==> src/rtl/pixel_stream_framer.sv <==
// Source-side framer: pulls raw pixels from a ready/valid source and emits them
// with column / light-field marker strobes, inserting a programmable gap between columns.
module pixel_stream_framer #(
    parameter int PIXEL_W = 24,
    parameter int ROWS    = 64,
    parameter int COLS    = 64
) (
    input  logic               clk,
    input  logic               reset_n,
    input  logic               start,
    input  logic [7:0]         gap_cycles,
    input  logic [PIXEL_W-1:0] src_data,
    input  logic               src_valid,
    output logic               src_ready,
    output logic [PIXEL_W-1:0] pixel_out,
    output logic               pixel_valid_out,
    output logic               soc_out,
    output logic               eoc_out,
    output logic               solf_out,
    output logic               eolf_out,
    output logic               busy,
    output logic               done
);

    localparam int RW = (ROWS > 1) ? $clog2(ROWS) : 1;
    localparam int CW = (COLS > 1) ? $clog2(COLS) : 1;
    localparam logic [RW-1:0] ROW_LAST = RW'(ROWS - 1);
    localparam logic [CW-1:0] COL_LAST = CW'(COLS - 1);

    typedef enum logic [1:0] {
        IDLE,
        STREAM,
        GAP,
        DONE
    } state_t;

    state_t        state;
    state_t        state_next;
    logic [RW-1:0] row_cnt;
    logic [CW-1:0] col_cnt;
    logic [7:0]    gap_reg;
    logic [7:0]    gap_cnt;
    logic          xfer;
    logic          row_last;
    logic          col_last;

    // src_ready depends on state only, so there is no combinational path from src_valid.
    assign src_ready = (state == STREAM);
    assign xfer      = src_valid & src_ready;
    assign row_last  = (row_cnt == ROW_LAST);
    assign col_last  = (col_cnt == COL_LAST);

    always_comb begin
        state_next = state;
        unique case (state)
            IDLE: begin
                if (start) state_next = STREAM;
            end
            STREAM: begin
                if (xfer && row_last) begin
                    if (col_last)            state_next = DONE;
                    else if (gap_reg != 8'd0) state_next = GAP;
                end
            end
            GAP: begin
                if (gap_cnt == 8'd1) state_next = STREAM;
            end
            DONE: begin
                state_next = IDLE;
            end
            default: state_next = IDLE;
        endcase
    end

    always_ff @(posedge clk or negedge reset_n) begin
        if (!reset_n) state <= IDLE;
        else          state <= state_next;
    end

    always_ff @(posedge clk or negedge reset_n) begin
        if (!reset_n) begin
            row_cnt <= '0;
            col_cnt <= '0;
            gap_reg <= 8'd0;
            gap_cnt <= 8'd0;
        end else begin
            unique case (state)
                IDLE: begin
                    if (start) begin
                        gap_reg <= gap_cycles;
                        row_cnt <= '0;
                        col_cnt <= '0;
                    end
                end
                STREAM: begin
                    if (xfer) begin
                        if (row_last) begin
                            row_cnt <= '0;
                            col_cnt <= col_last ? '0 : col_cnt + 1'b1;
                            gap_cnt <= gap_reg;
                        end else begin
                            row_cnt <= row_cnt + 1'b1;
                        end
                    end
                end
                GAP: begin
                    gap_cnt <= gap_cnt - 8'd1;
                end
                default: ;
            endcase
        end
    end

    // Strobes are qualified by xfer, so they can never appear on an invalid cycle.
    always_ff @(posedge clk or negedge reset_n) begin
        if (!reset_n) begin
            pixel_out       <= '0;
            pixel_valid_out <= 1'b0;
            soc_out         <= 1'b0;
            eoc_out         <= 1'b0;
            solf_out        <= 1'b0;
            eolf_out        <= 1'b0;
            busy            <= 1'b0;
            done            <= 1'b0;
        end else begin
            pixel_out       <= xfer ? src_data : '0;
            pixel_valid_out <= xfer;
            soc_out         <= xfer && (row_cnt == '0);
            eoc_out         <= xfer && row_last;
            solf_out        <= xfer && (row_cnt == '0) && (col_cnt == '0);
            eolf_out        <= xfer && row_last && col_last;
            busy            <= (state_next != IDLE);
            done            <= (state == DONE);
        end
    end

endmodule

==> config.mk <==
export PLATFORM = asap7
export DESIGN_NAME = pixel_stream_framer
export DESIGN_NICKNAME = d
export VERILOG_FILES = /design/src/rtl/pixel_stream_framer.sv
export SDC_FILE = /design/constraint.sdc
export NUM_CORES = 1
export LEC_CHECK = 0
export BUFFER_PORTS_ARGS = -buffer_cell BUFx3_ASAP7_75t_R
export CAP_MARGIN = 15
export CORE_AREA = 3 3 13.5 13.7
export CORNER = TC
export DETAILED_ROUTE_END_ITERATION = 10
export DIE_AREA = 0 0 16.5 16.7
export PLACE_DENSITY = 0.65
export SYNTH_ARGS = -nofsm -noshare
export SYNTH_HDL_FRONTEND = slang
export SYNTH_SLANG_ARGS = --single-unit
==> constraint.sdc <==
# times in ps, capacitances in fF
create_clock -name clk -period 740 [get_ports clk]
set_input_delay 74 -clock clk [delete_from_list [all_inputs] [get_ports clk]]
set_output_delay 74 -clock clk [all_outputs]
set_load 0.5 [all_outputs]
==> asap7_excerpts/config.mk <==
# Excerpt of asap7/config.mk
# A value set with ?= is a default, which the design's own settings replace.
export DONT_USE_CELLS          = *x1p*_ASAP7* *xp*_ASAP7*
export DONT_USE_CELLS          += SDF* ICG*
export PLACE_DENSITY ?= 0.60
export MIN_ROUTING_LAYER       ?= M2
export MIN_CLK_ROUTING_LAYER   ?= M4
export MAX_ROUTING_LAYER       ?= M7
==> asap7_excerpts/tech.lef <==
# Excerpt of asap7/lef/asap7_tech_1x_201209.lef
LAYER M2
  TYPE ROUTING ;
  DIRECTION HORIZONTAL ;
  WIDTH 0.018 ;
  PITCH 0.045 0.036 ;
END M2
LAYER M3
  TYPE ROUTING ;
  DIRECTION VERTICAL ;
  PITCH 0.036 ;
  WIDTH 0.018 ;
END M3
LAYER M4
  TYPE ROUTING ;
  DIRECTION HORIZONTAL ;
  PITCH 0.048 ;
  WIDTH 0.024 ;
END M4
LAYER M5
  TYPE ROUTING ;
  DIRECTION VERTICAL ;
  PITCH 0.048 ;
  WIDTH 0.024 ;
END M5
LAYER M6
  TYPE ROUTING ;
  DIRECTION HORIZONTAL ;
  PITCH 0.064 ;
  WIDTH 0.032 ;
END M6
LAYER M7
  TYPE ROUTING ;
  DIRECTION VERTICAL ;
  PITCH 0.064 ;
  WIDTH 0.032 ;
  TYPE ROUTING ;
  DIRECTION VERTICAL ;
END M7
# Excerpt of asap7/lef/asap7sc7p5t_28_R_1x_220121a.lef
SITE asap7sc7p5t
  CLASS CORE ;
  SIZE 0.054 BY 0.270 ;
END asap7sc7p5t
==> asap7_excerpts/setRC.tcl <==
# Excerpt of asap7/setRC.tcl
# Resistance in kohm and capacitance in fF, per um of wire. Final timing uses extracted values instead.
set_layer_rc -layer M2 -resistance 4.62311E-02 -capacitance 1.84542E-01
set_layer_rc -layer M3 -resistance 3.63251E-02 -capacitance 1.53955E-01
set_layer_rc -layer M4 -resistance 2.03083E-02 -capacitance 1.89434E-01
set_layer_rc -layer M5 -resistance 1.93005E-02 -capacitance 1.71593E-01
set_layer_rc -layer M6 -resistance 1.18619E-02 -capacitance 1.76146E-01
set_layer_rc -layer M7 -resistance 1.25311E-02 -capacitance 1.47030E-01
set_wire_rc -signal -resistance 3.23151E-02 -capacitance 1.73323E-01
set_wire_rc -clock -resistance 5.13971E-02 -capacitance 1.44549E-01
==> asap7_excerpts/cells.lib <==
/* An excerpt, not the whole library; the values are those that the flow read. It holds, for a
   selection of cell families, the type with the most instances after synthesis of the first run.
   Some cells of the worst setup path after layout of the first run are included. Delay tables are
   given for some arcs of that path, cut to the rows and columns near its slews and loads. Units and
   nominal conditions, the same in each file, are given once. Other cells, attributes and tables are
   omitted. */
/* asap7/lib/NLDM/asap7sc7p5t_INVBUF_RVT_TT_nldm_220122.lib.gz */
library (asap7sc7p5t_INVBUF_RVT_TT_nldm_211120) {
  delay_model : table_lookup;
  capacitive_load_unit (1,ff);
  leakage_power_unit : "1pW";
  time_unit : "1ps";
  voltage_unit : "1V";
  nom_temperature : 25;
  nom_voltage : 0.7;
  operating_conditions (PVT_0P7V_25C) {
    process : 1;
    temperature : 25;
    voltage : 0.7;
  }
  lu_table_template (delay_template_7x7_x1) {
    variable_1 : input_net_transition;
    variable_2 : total_output_net_capacitance;
  }
  cell (INVx1_ASAP7_75t_R) {
    area : 0.04374;
    leakage_power () {
      value : 51.1588;
    }
    pin (Y) {
      direction : output;
      function : "!A";
      max_capacitance : 46.08;
      timing () {
        related_pin : "A";
        timing_sense : negative_unate;
        timing_type : combinational;
        cell_rise (delay_template_7x7_x1) {
          index_1 ("80, 160, 320");
          index_2 ("2.88, 5.76, 11.52");
          values ( \
            "38.7407, 54.3196, 77.9532", \
            "53.061, 74.7708, 106.1", \
            "72.259, 102.852, 146.785" \
          );
        }
      }
    }
    pin (A) {
      direction : input;
      capacitance : 0.619928;
      rise_capacitance : 0.619928;
      fall_capacitance : 0.619647;
    }
  }
}
/* asap7/lib/NLDM/asap7sc7p5t_SEQ_RVT_TT_nldm_220123.lib */
library (asap7sc7p5t_SEQ_RVT_TT_nldm_220123) {
  lu_table_template (delay_template_7x7) {
    variable_1 : input_net_transition;
    variable_2 : total_output_net_capacitance;
  }
  cell (DFFASRHQNx1_ASAP7_75t_R) {
    area : 0.37908;
    leakage_power () {
      value : 288.555;
    }
    pin (QN) {
      direction : output;
      function : "IQN";
      max_capacitance : 46.08;
      timing () {
        related_pin : "CLK";
        timing_sense : non_unate;
        timing_type : rising_edge;
        cell_fall (delay_template_7x7) {
          index_1 ("20, 40");
          index_2 ("5.76, 11.52");
          values ( \
            "85.7377, 107.359", \
            "91.4094, 113.046" \
          );
        }
      }
    }
    pin (CLK) {
      direction : input;
      capacitance : 0.462899;
      rise_capacitance : 0.462899;
      fall_capacitance : 0.461096;
    }
    pin (D) {
      direction : input;
      capacitance : 0.561679;
      rise_capacitance : 0.561679;
      fall_capacitance : 0.558755;
    }
    pin (RESETN) {
      direction : input;
      capacitance : 0.73979;
      rise_capacitance : 0.73979;
      fall_capacitance : 0.737324;
    }
    pin (SETN) {
      direction : input;
      capacitance : 1.07945;
      rise_capacitance : 1.07724;
      fall_capacitance : 1.07945;
    }
    ff (IQN,IQNN) {
      clear : "!SETN";
      clocked_on : "CLK";
      next_state : "!D";
      preset : "!RESETN";
    }
  }
}
/* asap7/lib/NLDM/asap7sc7p5t_SIMPLE_RVT_TT_nldm_211120.lib.gz */
library (asap7sc7p5t_SIMPLE_RVT_TT_nldm_211120) {
  lu_table_template (delay_template_7x7_x1) {
    variable_1 : input_net_transition;
    variable_2 : total_output_net_capacitance;
  }
  cell (AND2x2_ASAP7_75t_R) {
    area : 0.08748;
    leakage_power () {
      value : 149.786;
    }
    pin (Y) {
      direction : output;
      function : "(A * B)";
      max_capacitance : 92.16;
    }
    pin (A) {
      direction : input;
      capacitance : 0.483326;
      rise_capacitance : 0.483326;
      fall_capacitance : 0.470103;
    }
    pin (B) {
      direction : input;
      capacitance : 0.526322;
      rise_capacitance : 0.526025;
      fall_capacitance : 0.526322;
    }
  }
  cell (AND3x1_ASAP7_75t_R) {
    area : 0.08748;
    pin (Y) {
      direction : output;
      function : "(A * B * C)";
      max_capacitance : 46.08;
      timing () {
        related_pin : "A";
        timing_sense : positive_unate;
        timing_type : combinational;
        cell_rise (delay_template_7x7_x1) {
          index_1 ("40, 80, 160");
          index_2 ("11.52, 23.04");
          values ( \
            "75.9972, 121.454", \
            "83.1851, 128.678", \
            "92.6312, 138.593" \
          );
        }
      }
    }
    pin (A) {
      direction : input;
      capacitance : 0.589755;
      rise_capacitance : 0.589102;
      fall_capacitance : 0.589755;
    }
    pin (B) {
      direction : input;
      capacitance : 0.553015;
      rise_capacitance : 0.553015;
      fall_capacitance : 0.541101;
    }
    pin (C) {
      direction : input;
      capacitance : 0.55229;
      rise_capacitance : 0.55229;
      fall_capacitance : 0.539277;
    }
  }
  cell (AND4x1_ASAP7_75t_R) {
    area : 0.10206;
    pin (Y) {
      direction : output;
      function : "(A * B * C * D)";
      max_capacitance : 46.08;
      timing () {
        related_pin : "C";
        timing_sense : positive_unate;
        timing_type : combinational;
        cell_rise (delay_template_7x7_x1) {
          index_1 ("10, 20, 40, 80, 160, 320");
          index_2 ("0.72, 1.44, 2.88");
          values ( \
            "30.149, 34.2981, 41.2794", \
            "31.9729, 36.1195, 43.0939", \
            "35.315, 39.5005, 46.5106", \
            "40.4174, 44.717, 51.9098", \
            "48.2409, 52.7504, 60.1525", \
            "58.9637, 63.9087, 71.7475" \
          );
        }
      }
    }
    pin (A) {
      direction : input;
      capacitance : 0.59462;
      rise_capacitance : 0.593463;
      fall_capacitance : 0.59462;
    }
    pin (B) {
      direction : input;
      capacitance : 0.552521;
      rise_capacitance : 0.552521;
      fall_capacitance : 0.541169;
    }
    pin (C) {
      direction : input;
      capacitance : 0.549304;
      rise_capacitance : 0.549304;
      fall_capacitance : 0.53609;
    }
    pin (D) {
      direction : input;
      capacitance : 0.567779;
      rise_capacitance : 0.567779;
      fall_capacitance : 0.554802;
    }
  }
}
Word level (Yosys, flattened, before mapping) --
Cells that the tools add are included.
Word-level totals: register bits 61, bits in read-only memories 0, word-level logic and storage cells 59, latch bits 0, memory bits (writable) 0, memories 0
Operators by class: reduce and logical (&&, ||, !) cells 15, shift operators 0, multiply operators 0, bitwise logic cells 1, multiplexer cells 18, add/sub/neg operators 3, equality and inequality tests 9, div/mod/pow operators 0, magnitude comparators 0
Operators with widths (count):
- $mux W6 | 6
- $mux W24 | 1
- $pmux W6 S2 | 2
- $mux W8 | 2
- $pmux W8 S2 | 1
- $add A6 B1 Y6 const B | 2
- $eq A6 B6 Y1 const B | 2
- $logic_not A6 Y1 | 2
- $mux W2 | 5
- $eq A8 B1 Y1 const B | 1
- $pmux W2 S4 | 1
- $reduce_bool A8 Y1 | 1
- $sub A8 B1 Y8 const B | 1
- $reduce_and A3 Y1 | 2
- $reduce_bool A2 Y1 | 3
- $eq A2 B2 Y1 const B | 2
- $logic_and A1 B1 Y1 | 4
- $ne A2 B1 Y1 const B | 2
- $reduce_and A4 Y1 | 1
- $eq A2 B1 Y1 const B | 1
- $logic_not A2 Y1 | 1
- $ne A2 B2 Y1 const B | 1
- $reduce_and A2 Y1 | 1
- $and A1 B1 Y1 | 1

Depth between registers and ports, before layout --
Gate-level depths: netlist of the first run.
depth in word-level cells 6, gate-level depth with buffers 7, mapped depth without buffers 4

Least setup slack after synthesis of the first run --
OpenSTA, ideal clock, no wires.
kind register to register, start point reg row_cnt[2], end point reg col_cnt[3], required time 711.7 ps, buffers on the path 2, path slack 458.8 ps, arrival 252.9 ps, cell stages (with the launch flop) 7, path through DFFASRHQNx1 OR4x1 OR5x1 BUFx6f BUFx6f OR3x1 OAI21x1
Between the ends: word-level cells in the longest chain between the ends 3
Ends and longest elaborated chain:
- from (decl) | RTL line 39 | logic [RW-1:0] row_cnt;
- from (signal assigned) | RTL line 102 | row_cnt <= row_cnt + 1'b1;
- $eq A6 B6 Y1 | RTL line 50 | assign row_last = (row_cnt == ROW_LAST);
- $ne A2 B1 Y1 (no line)
- $reduce_and A4 Y1 (no line)
- to (signal assigned) | RTL line 99 | col_cnt <= col_last ? '0 : col_cnt + 1'b1;
- to (decl) | RTL line 40 | logic [CW-1:0] col_cnt;
Every way passes these cells. A chain may end at the register's enable or synchronous reset.

Worst setup path in the final report of the first run --
start point reg state[0], end point reg solf_out
Between the ends: word-level cells in the longest chain between the ends 4
Ends and longest elaborated chain:
- from (decl) | RTL line 37 | state_t state;
- from (signal assigned) | RTL line 77 | else state <= state_next;
- $eq A2 B1 Y1 | RTL line 48 | assign src_ready = (state == STREAM);
- $and A1 B1 Y1 | RTL line 49 | assign xfer = src_valid & src_ready;
- $logic_and A1 B1 Y1 (2 in a row) | RTL line 130 | solf_out <= xfer && (row_cnt == '0) && (col_cnt == '0);
- to (signal assigned) | RTL line 130
- to (decl) | RTL line 19 | output logic solf_out,
Every way passes these cells.

The excerpt's cells in the synthesized netlist of the first run --
Cells by type:
- DFFASRHQNx1 | count 61, area 23.124 um^2
- INVx1 | count 53, area 2.318 um^2
- AND2x2 | count 34, area 2.974 um^2
- AND4x1 | count 8, area 0.816 um^2
- AND3x1 | count 8, area 0.700 um^2
- types not in the excerpt (27) | count 107, area 11.518 um^2
- all cells | count 271, area 41.451 um^2

Worst setup path after layout of the first run, arc by arc --
With extracted wires. A load is pins plus wire; the timer also models wire resistance, so a delay can differ from the table's value at that load.
Start of the path: kind register to register, launch clock arrival 61.8 ps
Arc by arc:
- DFFASRHQNx1 | timing arc CLK to QN, edges rise to fall, wire delay to the input 0.0 ps, input slew 32.3 ps, fanout 13, output load 9.89 fF, cell delay 104.4 ps
- INVx1 | timing arc A to Y, edges fall to rise, wire delay to the input 0.4 ps, input slew 87.3 ps, fanout 7, output load 5.82 fF, cell delay 56.3 ps
- AND3x1 | timing arc A to Y, edges rise to rise, wire delay to the input 0.3 ps, input slew 69.1 ps, fanout 29, output load 19.22 fF, cell delay 108.4 ps
- AND4x1 | timing arc C to Y, edges rise to rise, wire delay to the input 3.2 ps, input slew 184.1 ps, fanout 2, output load 1.70 fF, cell delay 55.7 ps
- AND4x1 | timing arc C to Y, edges rise to rise, wire delay to the input 0.3 ps, input slew 26.0 ps, fanout 1, output load 0.61 fF, cell delay 32.3 ps
End of the path: arrival 423.1 ps, required time 783.6 ps, path slack 360.4 ps

==> results summary, run 1 <==
The flow ran to the end, and the final reports show no timing, DRC or antenna violations. Yosys instantiated no cell more often than DFFASRHQNx1. The transition time at the pin with the least slew margin came out at 194 ps. Once detailed placement completed, the half-perimeter wirelength came to 699 um. The clock sink count is 61. The count of pins over their slew limit is 0. The number of storage elements in the synthesis netlist came out at 61. The die extent in y is 16.7 um. The aggregate global-route resource usage is 3.99%.

Global routing consumed, on the M3 layer, 6.26% of the routing resources. The M2 wire length is 393 um. The setup TNS after final layout is 0 ps.

The final antenna diode count is 0. For this run, the number of Yosys warnings is 1. Across the run, the number of max-cap violations was 0. The worst hold path was traced through 2 stages. The largest net degree at the start of global routing came out at 62.

The async set or reset register ratio after synthesis is 100%. The maximum level of the CTS H-tree came out at 3. The synthesized design devotes to its leading area cell type 55.8% of total area.

Synthesis produced a netlist whose cell count is 271. The time the worst path needs with I/O delays and setup came out at 380 ps. The count of endpoints failing hold in the final timing report came out at 0. STA classifies the critical path endpoint as a flop. Global routing used 9.92% of the available M2 tracks. The count of cells along the worst register-to-register path is 4.

The width of the die came out at 16.5 um. The commonest cells after synthesis are 61 x DFFASRHQNx1, 53 x INVx1, 34 x AND2x2. In the routed design, unresolved DRC markers number 0. The last weighted congestion value of the routability-driven placer is 0.521. The path class of the tightest hold or removal check is in2reg. The start-to-end type of the worst setup path is reg2reg. The antenna violation net count after detailed routing is 0.

The routed length on M3 came out at 357 um. The count of different cell masters after synthesis is 32. The cell area power density came out at 2460 nW/um^2. The first detailed-routing pass ran for 4 iterations. The final number of setup-violating endpoints came out at 0. The sequential fraction of the synthesis area is 55.8%. Sorting the synthesized cells by area gives the leading types as DFFASRHQNx1 56%, AND2x2 7.2%, INVx1 5.6%, AO21x1 4.9%, OR3x1 2.5%. The count of vias placed by the detailed router came out at 2785. In this run, CTS created clock tree buffers numbering 9. The prevailing post-synth register cell is DFFASRHQNx1. Input and output buffers added on the ports amount to 67. Of all cell types, the one taking the most synthesized area is DFFASRHQNx1.

After synthesis, the mean cell area works out to 0.153 sq um. IR analysis of the VDD net gives a maximum drop of 0.938 mV. The final clock skew came out at 6.90 ps. After the first detailed-routing iteration, the DRC count stood at 93. The growth of design area from synthesis to finish is 26.1%.

The most used routing layer is M2. The flip-flop count of the largest register, all copies and words added came out at 24. Global routing consumed, on the M4 layer, 2.33% of the routing resources.

Buffers inserted to repair hold after CTS numbered 0. The worst setup path is launched from a flop. The root buffer cell is BUFx2.

The area of the mapped netlist is 41.5 sq um. The remaining global-route overflow came out at 0. The total of cells resized after clock tree synthesis is 0. The via count of the first global-routing pass came to 2642.

The final worst-path cycle share is 51.3%. TritonCTS built the clock tree. Of all nets on the critical path, the largest fanout is 29. The total power after layout came out at 0.129 mW. The net count of the finished layout came out at 432.

The number of buffers inserted by post-CTS setup repair is 0. The via-per-instance ratio is 5.84. Dividing the detail-routed wire length by the instance count gives 1.90 um.

The clock latency at the later pin of the worst-skew pair is 64 ps. The worst slew slack as a fraction of its limit is 39.4%. The longest clock path from root to sink contains 2 buffers. After clock tree synthesis, the clock-pin slew on the worst setup and hold paths is 36 ps. After floorplanning, the core was sized to cover 107 sq um. The number of top-level pins came out at 68. Data on the critical path is required at its endpoint by 784 ps.

The worst hold slack is 20.8 ps. The M4 wire length is 127 um. Setup repair after global routing left no endpoint under its margin. Based on the critical path, the design can be clocked at up to 2630 MHz. The effective utilization at floorplan came out at 38.6%. The share of final-layout standard cells stronger than drive strength 1 came out at 31.9%. The wire length after detailed routing is 908 um. The count of standard-cell rows is 38. The signal arrival time at the worst endpoint is 423 ps. The first-pass GRT wire length is 1.42 mm. The area of the die is 276 sq um. For this design the static power due to leakage is 40.9 nW.
## layer usage
layer  vias up  share of wire [%]
M1        1086                  -
M2        1523                 43
M3         154                 39
M4          22                 14
M5           0                3.3
M6           0                  0
M7           -                  0
## worst paths after layout
check | start | end | slack [ps]
setup / recovery | state[0]$_DFF_PN0_ | solf_out$_DFF_PN0_ | 360
hold / removal | src_data[4] | pixel_out[4]$_DFF_PN0_ | 21
setup reg to reg | state[0]$_DFF_PN0_ | solf_out$_DFF_PN0_ | 360
hold reg to reg | col_cnt[2]$_DFFE_PN0P_ | col_cnt[2]$_DFFE_PN0P_ | 64
max in group asynchronous | reset_n | pixel_out[19]$_DFF_PN0_ | 655
min in group asynchronous | reset_n | gap_reg[2]$_DFFE_PN0P_ | 32
## power by group
part / leakage (nW) / switching [mW] / internal, mW / total [mW]
clock network: 1.45 / 0.0374 / 0.0221 / 0.0595
logic: 30.1 / 0.00517 / 0.00397 / 0.00917
registers: 9.39 / 0.000868 / 0.0592 / 0.0601
## final cells by class
class	instances	area, sq um
tie	61	2.67
sequential	61	23.1
tap	76	2.22
multi-input combinational	143	14.8
inverter	53	2.32
clock buffer	11	0.933
fill	549	55.2
clock inverter	5	0.408
timing repair buffer	67	5.86
## stage by stage
step	utilization [%]	worst slack (ps)	instance area [sq um]	std cells
2_1_floorplan	-	459	44.1	331
3_5_place_dp	47.4	364	50.9	461
5_1_grt	48.6	346	52.3	477
6_report	48.6	360	52.3	477
4_1_cts	48.6	358	52.3	477
3_3_place_gp	47.4	373	50.9	461
## logic make-up (layout without fill, tap and decap cells)
| logic type | Yosys count | after routing | share of synthesized area [%] |
|---|---|---|---|
| compound gates | 51 | 51 | 14.2 |
| buf+inv | 66 | 136 | 8.51 |
| flops | 61 | 61 | 55.8 |
| other cells | 1 | 61 | 0.106 |
| simple gates | 92 | 92 | 21.4 |
## worst max-delay path, stage by stage (launching register included)
cell         delay [ps]
DFFASRHQNx1         104
INVx1                56
AND3x1              108
AND4x1               56
AND4x1               32
## placed cells by master, fill, tap and decap left out, drive strengths merged, types with 2 or more instances in the layout
cell type and count:
BUF 78, DFFASRHQN 61, TIEHI 61, INV 58
AND2 34, AO21 23, OR3 12, AND3 8
AND4 8, OAI21 7, NOR2 6, AND5 6
OR2 4, AO32 4, NAND2 4, NOR3 3
OR4 3, AO221 3, AOI22 3, OR5 2
NAND3 2, AOI211 2, OA211 2, AOI21 2
(Power assumes the default switching activity.)
==> run 2: changes to the inputs <==
- clock period: 740 -> 380 ps (I/O delays scaled with it)
==> run 2 against run 1 <==
  * Clock power is 110% higher
  * Count of clock-buffer cells in the layout is 1 higher
  * Largest power group is now the clock network
  * Cell area is 7.6% higher
  * The flow now finishes with violations (hold timing)
==> results summary, run 2 (same netlist as run 1, synthesis figures left out) <==
The run finished, with violations left. The checks that failed: hold timing. The transition time at the pin with the least slew margin is 205 ps (+11.3 ps). The time the worst path needs with I/O delays and setup came out at 322 ps (-57.3 ps).

The half-perimeter wire length after detailed placement came out at 719 um (+2.8%). The maximum clock rate came out at 3100 MHz (+18%). The clock sink count is 61 (unchanged).

The via-per-instance ratio came out at 5.95 (+2.0%). The signal arrival time at the worst endpoint came out at 367 ps (-56 ps). The total of cells resized after clock tree synthesis was 0 (unchanged).

The last weighted congestion value of the routability-driven placer is 0.508 (-2.4%). The final setup slack of the worst path came out at 57.7 ps (-303 ps). The clock transition time at the flip-flop clock pins of the worst setup and hold paths is 34 ps (-2 ps). Relative to the synthesized area, the layout overhead comes to 35.7%. The maximum level of the CTS H-tree came out at 3 (unchanged).

The cell area power density came out at 4800 nW/um^2 (+95%). Setup repair after global routing left no endpoint under its margin. The share of final-layout standard cells stronger than drive strength 1 is 39.6% (+7.7 points).

The count of unresolved DRC violations after routing is 0 (unchanged). The setup TNS after final layout is 0 ps (unchanged). The number of max-cap violations came out at 0 (unchanged). The largest net degree at the start of global routing came out at 62 (unchanged). The number of buffers inserted by post-CTS setup repair came to 0 (unchanged). The post-placement worst setup slack was 64.7 ps (-299 ps). The worst min-delay path category is in2async.

The CTS tree is built. The count of standard-cell rows came out at 38 (unchanged). The count of pins over their slew limit is 0 (unchanged).

The width of the die came out at 16.5 um (unchanged). The root buffer cell is BUFx2. The area of the die is 276 sq um (unchanged). The final number of setup-violating endpoints is 0 (unchanged). The worst-case vdd ir drop came out at 2.32 mV (+150%). The effective utilization at floorplan was 38.6% (unchanged). The start-to-end type of the worst setup path is reg2reg. The critical path goes through OR4x1 -> OR5x1 -> BUFx3 -> OA22x2 -> NAND2x2. The number of top-level pins came out at 68 (unchanged). The via count of the first global-routing pass came out at 2782 (+5.3%). The wire length per cell is 1.88 um (-1.2%). The final antenna diode count is 0 (unchanged). The library cell used most frequently in the layout, excluding fill and tap cells, is BUFx3.

The first-pass GRT wire length is 1.51 mm (+6.6%). The deepest clock path buffer count is 2 (unchanged). The remaining global-route overflow was 0 (unchanged). The die extent in y is 16.7 um (unchanged). The final clock skew came out at 6.86 ps (-0.0436 ps).

The required time at the worst-slack endpoint is 425 ps (-359 ps). The worst hold slack is -4.74 ps (-25.5 ps). The net count of the finished layout is 483 (+12%). The worst stage delay on the critical path came to 89 ps (-19 ps). The count of vias placed by the detailed router came to 3143 (+13%). The final worst-path cycle share came out at 84.8% (+34 points). The wire length after detailed routing was 993 um (+9.4%). The clock latency at the later pin of the worst-skew pair is 63 ps (about the same). The count of endpoints failing hold in the final timing report came out at 2 (+2). The total of fill cells in the finished design came to 533 (-2.9%). The number of optimization iterations in the first detailed-route pass came out at 4 (unchanged). For this design, the slowest cell found on the critical path is DFFASRHQNx1. STA classifies the critical path endpoint as a flop. STA classifies the critical path startpoint as a flop. The worst slew slack as a fraction of its limit is 35.9% (-3.5 points).

The antenna violation net count after detailed routing is 0 (unchanged). The total power after layout is 0.270 mW (+110%). The number of CTS-inserted buffers is 9 (unchanged). The initial detailed-routing violation count is 108 (+16%). The quantity of hold-fixing buffers added after cts is 26 (+26). Leaving out fill and tap cells, the most frequent cells in the layout are 73 x BUFx3, 61 x DFFASRHQNx1, 61 x TIEHIx1.

The flip-flop count of the largest register, all copies and words added came to 24 (unchanged). The number of port buffers is 67 (unchanged). The largest driver fanout on the critical path is 12 (-59%). The area of the placeable core came out at 107 sq um (unchanged).

The aggregate global-route resource usage was 4.22% (+0.23 points). The total leakage power came out at 45.4 nW (+11%).
[run 2: cell types whose count changed in the layout (fill, tap and decap cells not counted)]
cell | previous run | this run
INVx5 | 0 | 1
BUFx3 | 67 | 73
BUFx10 | 1 | 2
INVx4 | 3 | 2
INVx3 | 2 | 1
BUFx2 | 10 | 55
[run 2: critical path, delay by kind of cell, from the launching register on]
| family | cells | cell delay, ps |
|---|---|---|
| buffers and inverters | 1 | 44 |
| AOI/OAI and AO/OA | 1 | 31 |
| DFF | 1 | 89 |
| and+or+nand+nor | 3 | 138 |
[run 2: final timing paths]
kind                                        start  depth (start not counted)                 endpoint  slack (ps)
max reg2reg                row_cnt[3]$_DFFE_PN0P_                          5   gap_cnt[0]$_DFFE_PN0P_          58
max in group asynchronous                 reset_n                          1  pixel_out[23]$_DFF_PN0_         324
max                        row_cnt[3]$_DFFE_PN0P_                          5   gap_cnt[0]$_DFFE_PN0P_          58
min in group clk                    gap_cycles[7]                          3   gap_reg[7]$_DFFE_PN0P_           6
min                                       reset_n                          1   gap_reg[1]$_DFFE_PN0P_          -5
min reg2reg                col_cnt[2]$_DFFE_PN0P_                          1   col_cnt[2]$_DFFE_PN0P_          65
[run 2: per-stage QoR]
| step | area (sq um) | util [%] | instances |
|---|---|---|---|
| floorplan | 44.1 | - | 331 |
| global placement | 51.5 | 47.9 | 467 |
| detailed placement | 51.5 | 47.9 | 467 |
| CTS | 54.9 | 51.0 | 509 |
| global route | 56.2 | 52.3 | 528 |
| finish | 56.2 | 52.3 | 528 |
[run 2: final cells by class]
class / count / area, sq um / area share, %
clock inverter: 4 / 0.350 / 0.622
tie: 61 / 2.67 / 4.74
clock buffer: 12 / 1.14 / 2.02
tap: 76 / 2.22 / 3.94
sequential: 61 / 23.1 / 41.1
timing repair buffer: 118 / 9.67 / 17.2
inverter: 53 / 2.32 / 4.12
multi-input combinational: 143 / 14.8 / 26.2
[run 2: report_power, final]
part | leakage [nW] | switching [mW] | internal, mW
Sequential | 9.39 | 0.00171 | 0.115
Clock | 1.71 | 0.0733 | 0.0533
Combinational | 34.4 | 0.0125 | 0.0136
[run 2: routing by layer]
layer  wire length (um)  global-route usage (%)  share of wire (%)
M7                    0                       0                  0
M6                    0                       0                  0
M5                   36                    1.29                3.6
M4                  143                    2.27                 14
M3                  407                    6.86                 41
M2                  407                    10.5                 41
==> run 3: changes to the inputs <==
- PLACE_DENSITY: 0.65 -> 0.67
- clock period: 380 -> 293 ps (I/O delays scaled with it)
==> run 3 against run 2 <==
  * The run now ends clean
  * Cell count grew 4.9%
  * Hold slack improved by 10 ps
  * Critical path depth down 1
  * Combinational power increased by 48%
  * Sequential share of layout area fell by 1.4 points
  * Setup slack got worse by 36 ps
  * Cell area up 3.5%
  * Critical endpoint is now src_ready
  * Largest power group unchanged
==> results summary, run 3 (same netlist as run 1, synthesis figures left out) <==
The worst-case vdd ir drop came out at 3.00 mV (+29%). The first-pass GRT wire length was 1.54 mm (+2.0%). The worst stage delay on the critical path is 65 ps (-24 ps). The cell area power density is 5910 nW/um^2 (+23%). The clock sink count came out at 61 (unchanged).

The final clock skew came to 5.97 ps (-0.890 ps). The effective utilization at floorplan was 38.6% (unchanged). The flip-flop count of the largest register, all copies and words added came out at 24 (unchanged). The sum of buffers and inverters on the critical path came out at 3 (+2). The run finished with clean final reports.

The worst register-to-register path begins at row_cnt[3]$_DFFE_PN0P_. In this design, the critical path's most frequently occurring cell is BUFx3. The final core area utilization is 54.2% (+1.8 points). The area of the die came to 276 sq um (unchanged). The final number of setup-violating endpoints is 0 (unchanged). The total power after layout came out at 0.344 mW (+28%).

The growth of design area from synthesis to finish came out at 40.4%. The via count of the first global-routing pass is 3021 (+8.6%). The initial detailed-routing violation count came out at 65 (-40%). The setup TNS after final layout came out at 0 ps (unchanged). The flip-flop and latch area came to 23.1 sq um (unchanged). The largest net degree at the start of global routing is 62 (unchanged). The worst-case register-to-register setup slack came out at 23 ps (-34 ps). The number of optimization iterations in the first detailed-route pass came out at 3 (-1).

In the layout the commonest cells are 85 x BUFx3, 70 x BUFx2, 61 x DFFASRHQNx1, 61 x TIEHIx1, 53 x INVx1. The final cell count without fillers came out at 554 (+4.9%). The worst path uses 92.8% of the clock period.

The worst register-to-register path ends at col_cnt[1]$_DFFE_PN0P_. The maximum level of the CTS H-tree is 3 (unchanged). The count of standard-cell rows came out at 38 (unchanged). The required time at the worst-slack endpoint came out at 264 ps (-161 ps).

The total leakage power came out at 48.4 nW (+6.5%). The maximum clock rate is 3680 MHz. For this design, the slowest cell found on the critical path is DFFASRHQNx1.

The via-per-instance ratio came out at 5.80 (-2.6%). The worst min-delay path category is in2async. The final setup slack of the worst path came out at 21.2 ps (-36.5 ps). The multi-input gate area in the final layout is 14.8 sq um (unchanged).

The number of top-level pins came out at 68 (unchanged). The total of cells resized after clock tree synthesis is 0 (unchanged). The cell count after placement is 478 (+2.4%). The start-to-end type of the worst setup path is reg2out. The half-perimeter wire length after detailed placement came out at 729 um (+1.5%). The area of the placeable core is 107 sq um (unchanged).

The deepest clock path buffer count came to 2 (unchanged). The width of the die was 16.5 um (unchanged). TritonCTS built the clock tree. Traced cell by cell, the critical path runs through INVx1 -> BUFx3 -> AND2x2 -> BUFx3. The signal arrival time at the worst endpoint came out at 242 ps (-125 ps).

The worst slew slack as a fraction of its limit is 39.1% (+3.1 points). The total of fill cells in the finished design is 569 (+6.8%). The aggregate global-route resource usage is 4.30% (+0.080 points). The remaining global-route overflow is 0 (unchanged). The post-placement worst setup slack came out at 25.9 ps (-38.7 ps). The count of unresolved DRC violations after routing was 0 (unchanged). The clock transition time at the flip-flop clock pins of the worst setup and hold paths is 32 ps (-2 ps). Setup repair after global routing left no endpoint under its margin. The count of cells along the worst register-to-register path came to 5 (unchanged).

The count of pins over their slew limit came out at 0 (unchanged). The final antenna diode count is 0 (unchanged). The transition time at the pin with the least slew margin came out at 195 ps (-10.0 ps). The last weighted congestion value of the routability-driven placer is 0.522 (+2.7%). The net count of the finished layout came out at 509 (+5.4%). The count of endpoints failing hold in the final timing report came out at 0 (-2). In this design, the largest share of critical-path delay is due to buffers and inverters. The most common cell after layout, fill and taps aside is BUFx3. The largest driver fanout on the critical path is 8 (-4). The wire length after detailed routing is 976 um (-1.7%). The root buffer cell is BUFx2.

The time the worst path needs with I/O delays and setup is 272 ps. The number of max-cap violations is 0 (unchanged). STA classifies the critical path startpoint as a flop. STA classifies the critical path endpoint as an output port. The count of vias placed by the detailed router is 3211 (+2.2%). The antenna violation net count after detailed routing came out at 0 (unchanged). The number of CTS-inserted buffers is 9 (unchanged). The share of final-layout standard cells stronger than drive strength 1 is 42.9% (+3.3 points).

The number of port buffers came out at 67 (unchanged). The clock latency at the later pin of the worst-skew pair is 62 ps (about the same). The wire length per cell is 1.76 um (-6.3%).

The die extent in y is 16.7 um (unchanged).
[run 3: worst max path at each step]
stage	end	start	cells after the start	slack, ps
after global routing	src_ready	state[0]$_DFF_PN0_	4	6
final	src_ready	state[0]$_DFF_PN0_	4	21
after floorplan	col_cnt[3]$_DFFE_PN0P_	row_cnt[2]$_DFFE_PN0P_	6	12
after CTS	src_ready	state[0]$_DFF_PN0_	4	18
after detailed placement	col_cnt[1]$_DFFE_PN0P_	row_cnt[2]$_DFFE_PN0P_	5	26
after global placement	col_cnt[1]$_DFFE_PN0P_	row_cnt[2]$_DFFE_PN0P_	5	28
[run 3: worst reg2reg max path: stages, from the launching register on]
cell	delay, ps
DFFASRHQNx1	68
OR4x1	38
OR5x1	55
BUFx3	35
OR3x1	37
NAND3x1	18
[run 3: area by class of cell]
class	instances	area share (%)
repair buffers	144	20.2
flip-flops and latches	61	39.7
clock buffers	13	2.03
multi-input cells	143	25.3
clock inverters	3	0.376
tie cells	61	4.58
inverters	53	3.98
well taps	76	3.81
[run 3: timing repair]
item,4_1_cts,5_1_grt
hold buffers,59,0
hold endpoints to repair,62,0
setup endpoints to repair,1,0
setup buffers,1,0
[run 3: metal layers]
| layer | wire, um | GRT usage (%) | up-vias |
|---|---|---|---|
| M7 | 0 | 0 | - |
| M4 | 125 | 2.07 | 24 |
| M1 | - | - | 1240 |
| M5 | 41 | 1.74 | 2 |
| M3 | 392 | 6.95 | 170 |
| M6 | 0 | 0 | 0 |
| M2 | 417 | 10.6 | 1775 |
[run 3: report_power, final]
| part | total (mW) | switching (mW) | internal, mW | leakage, nW |
|---|---|---|---|---|
| clock | 0.154 | 0.0876 | 0.0669 | 1.53 |
| combinational | 0.0387 | 0.0179 | 0.0207 | 37.5 |
| sequential | 0.151 | 0.00128 | 0.150 | 9.39 |
| total | 0.344 | 0.107 | 0.237 | 48.4 |
[run 3: stage by stage]
step | hold WS [ps] | instance area [sq um]
floorplan | 8.14 | 44.1
global placement | 51.7 | 52.4
detailed placement | 51.8 | 52.4
CTS | 10.7 | 58.2
global route | 6.68 | 58.2
finish | 5.69 | 58.2
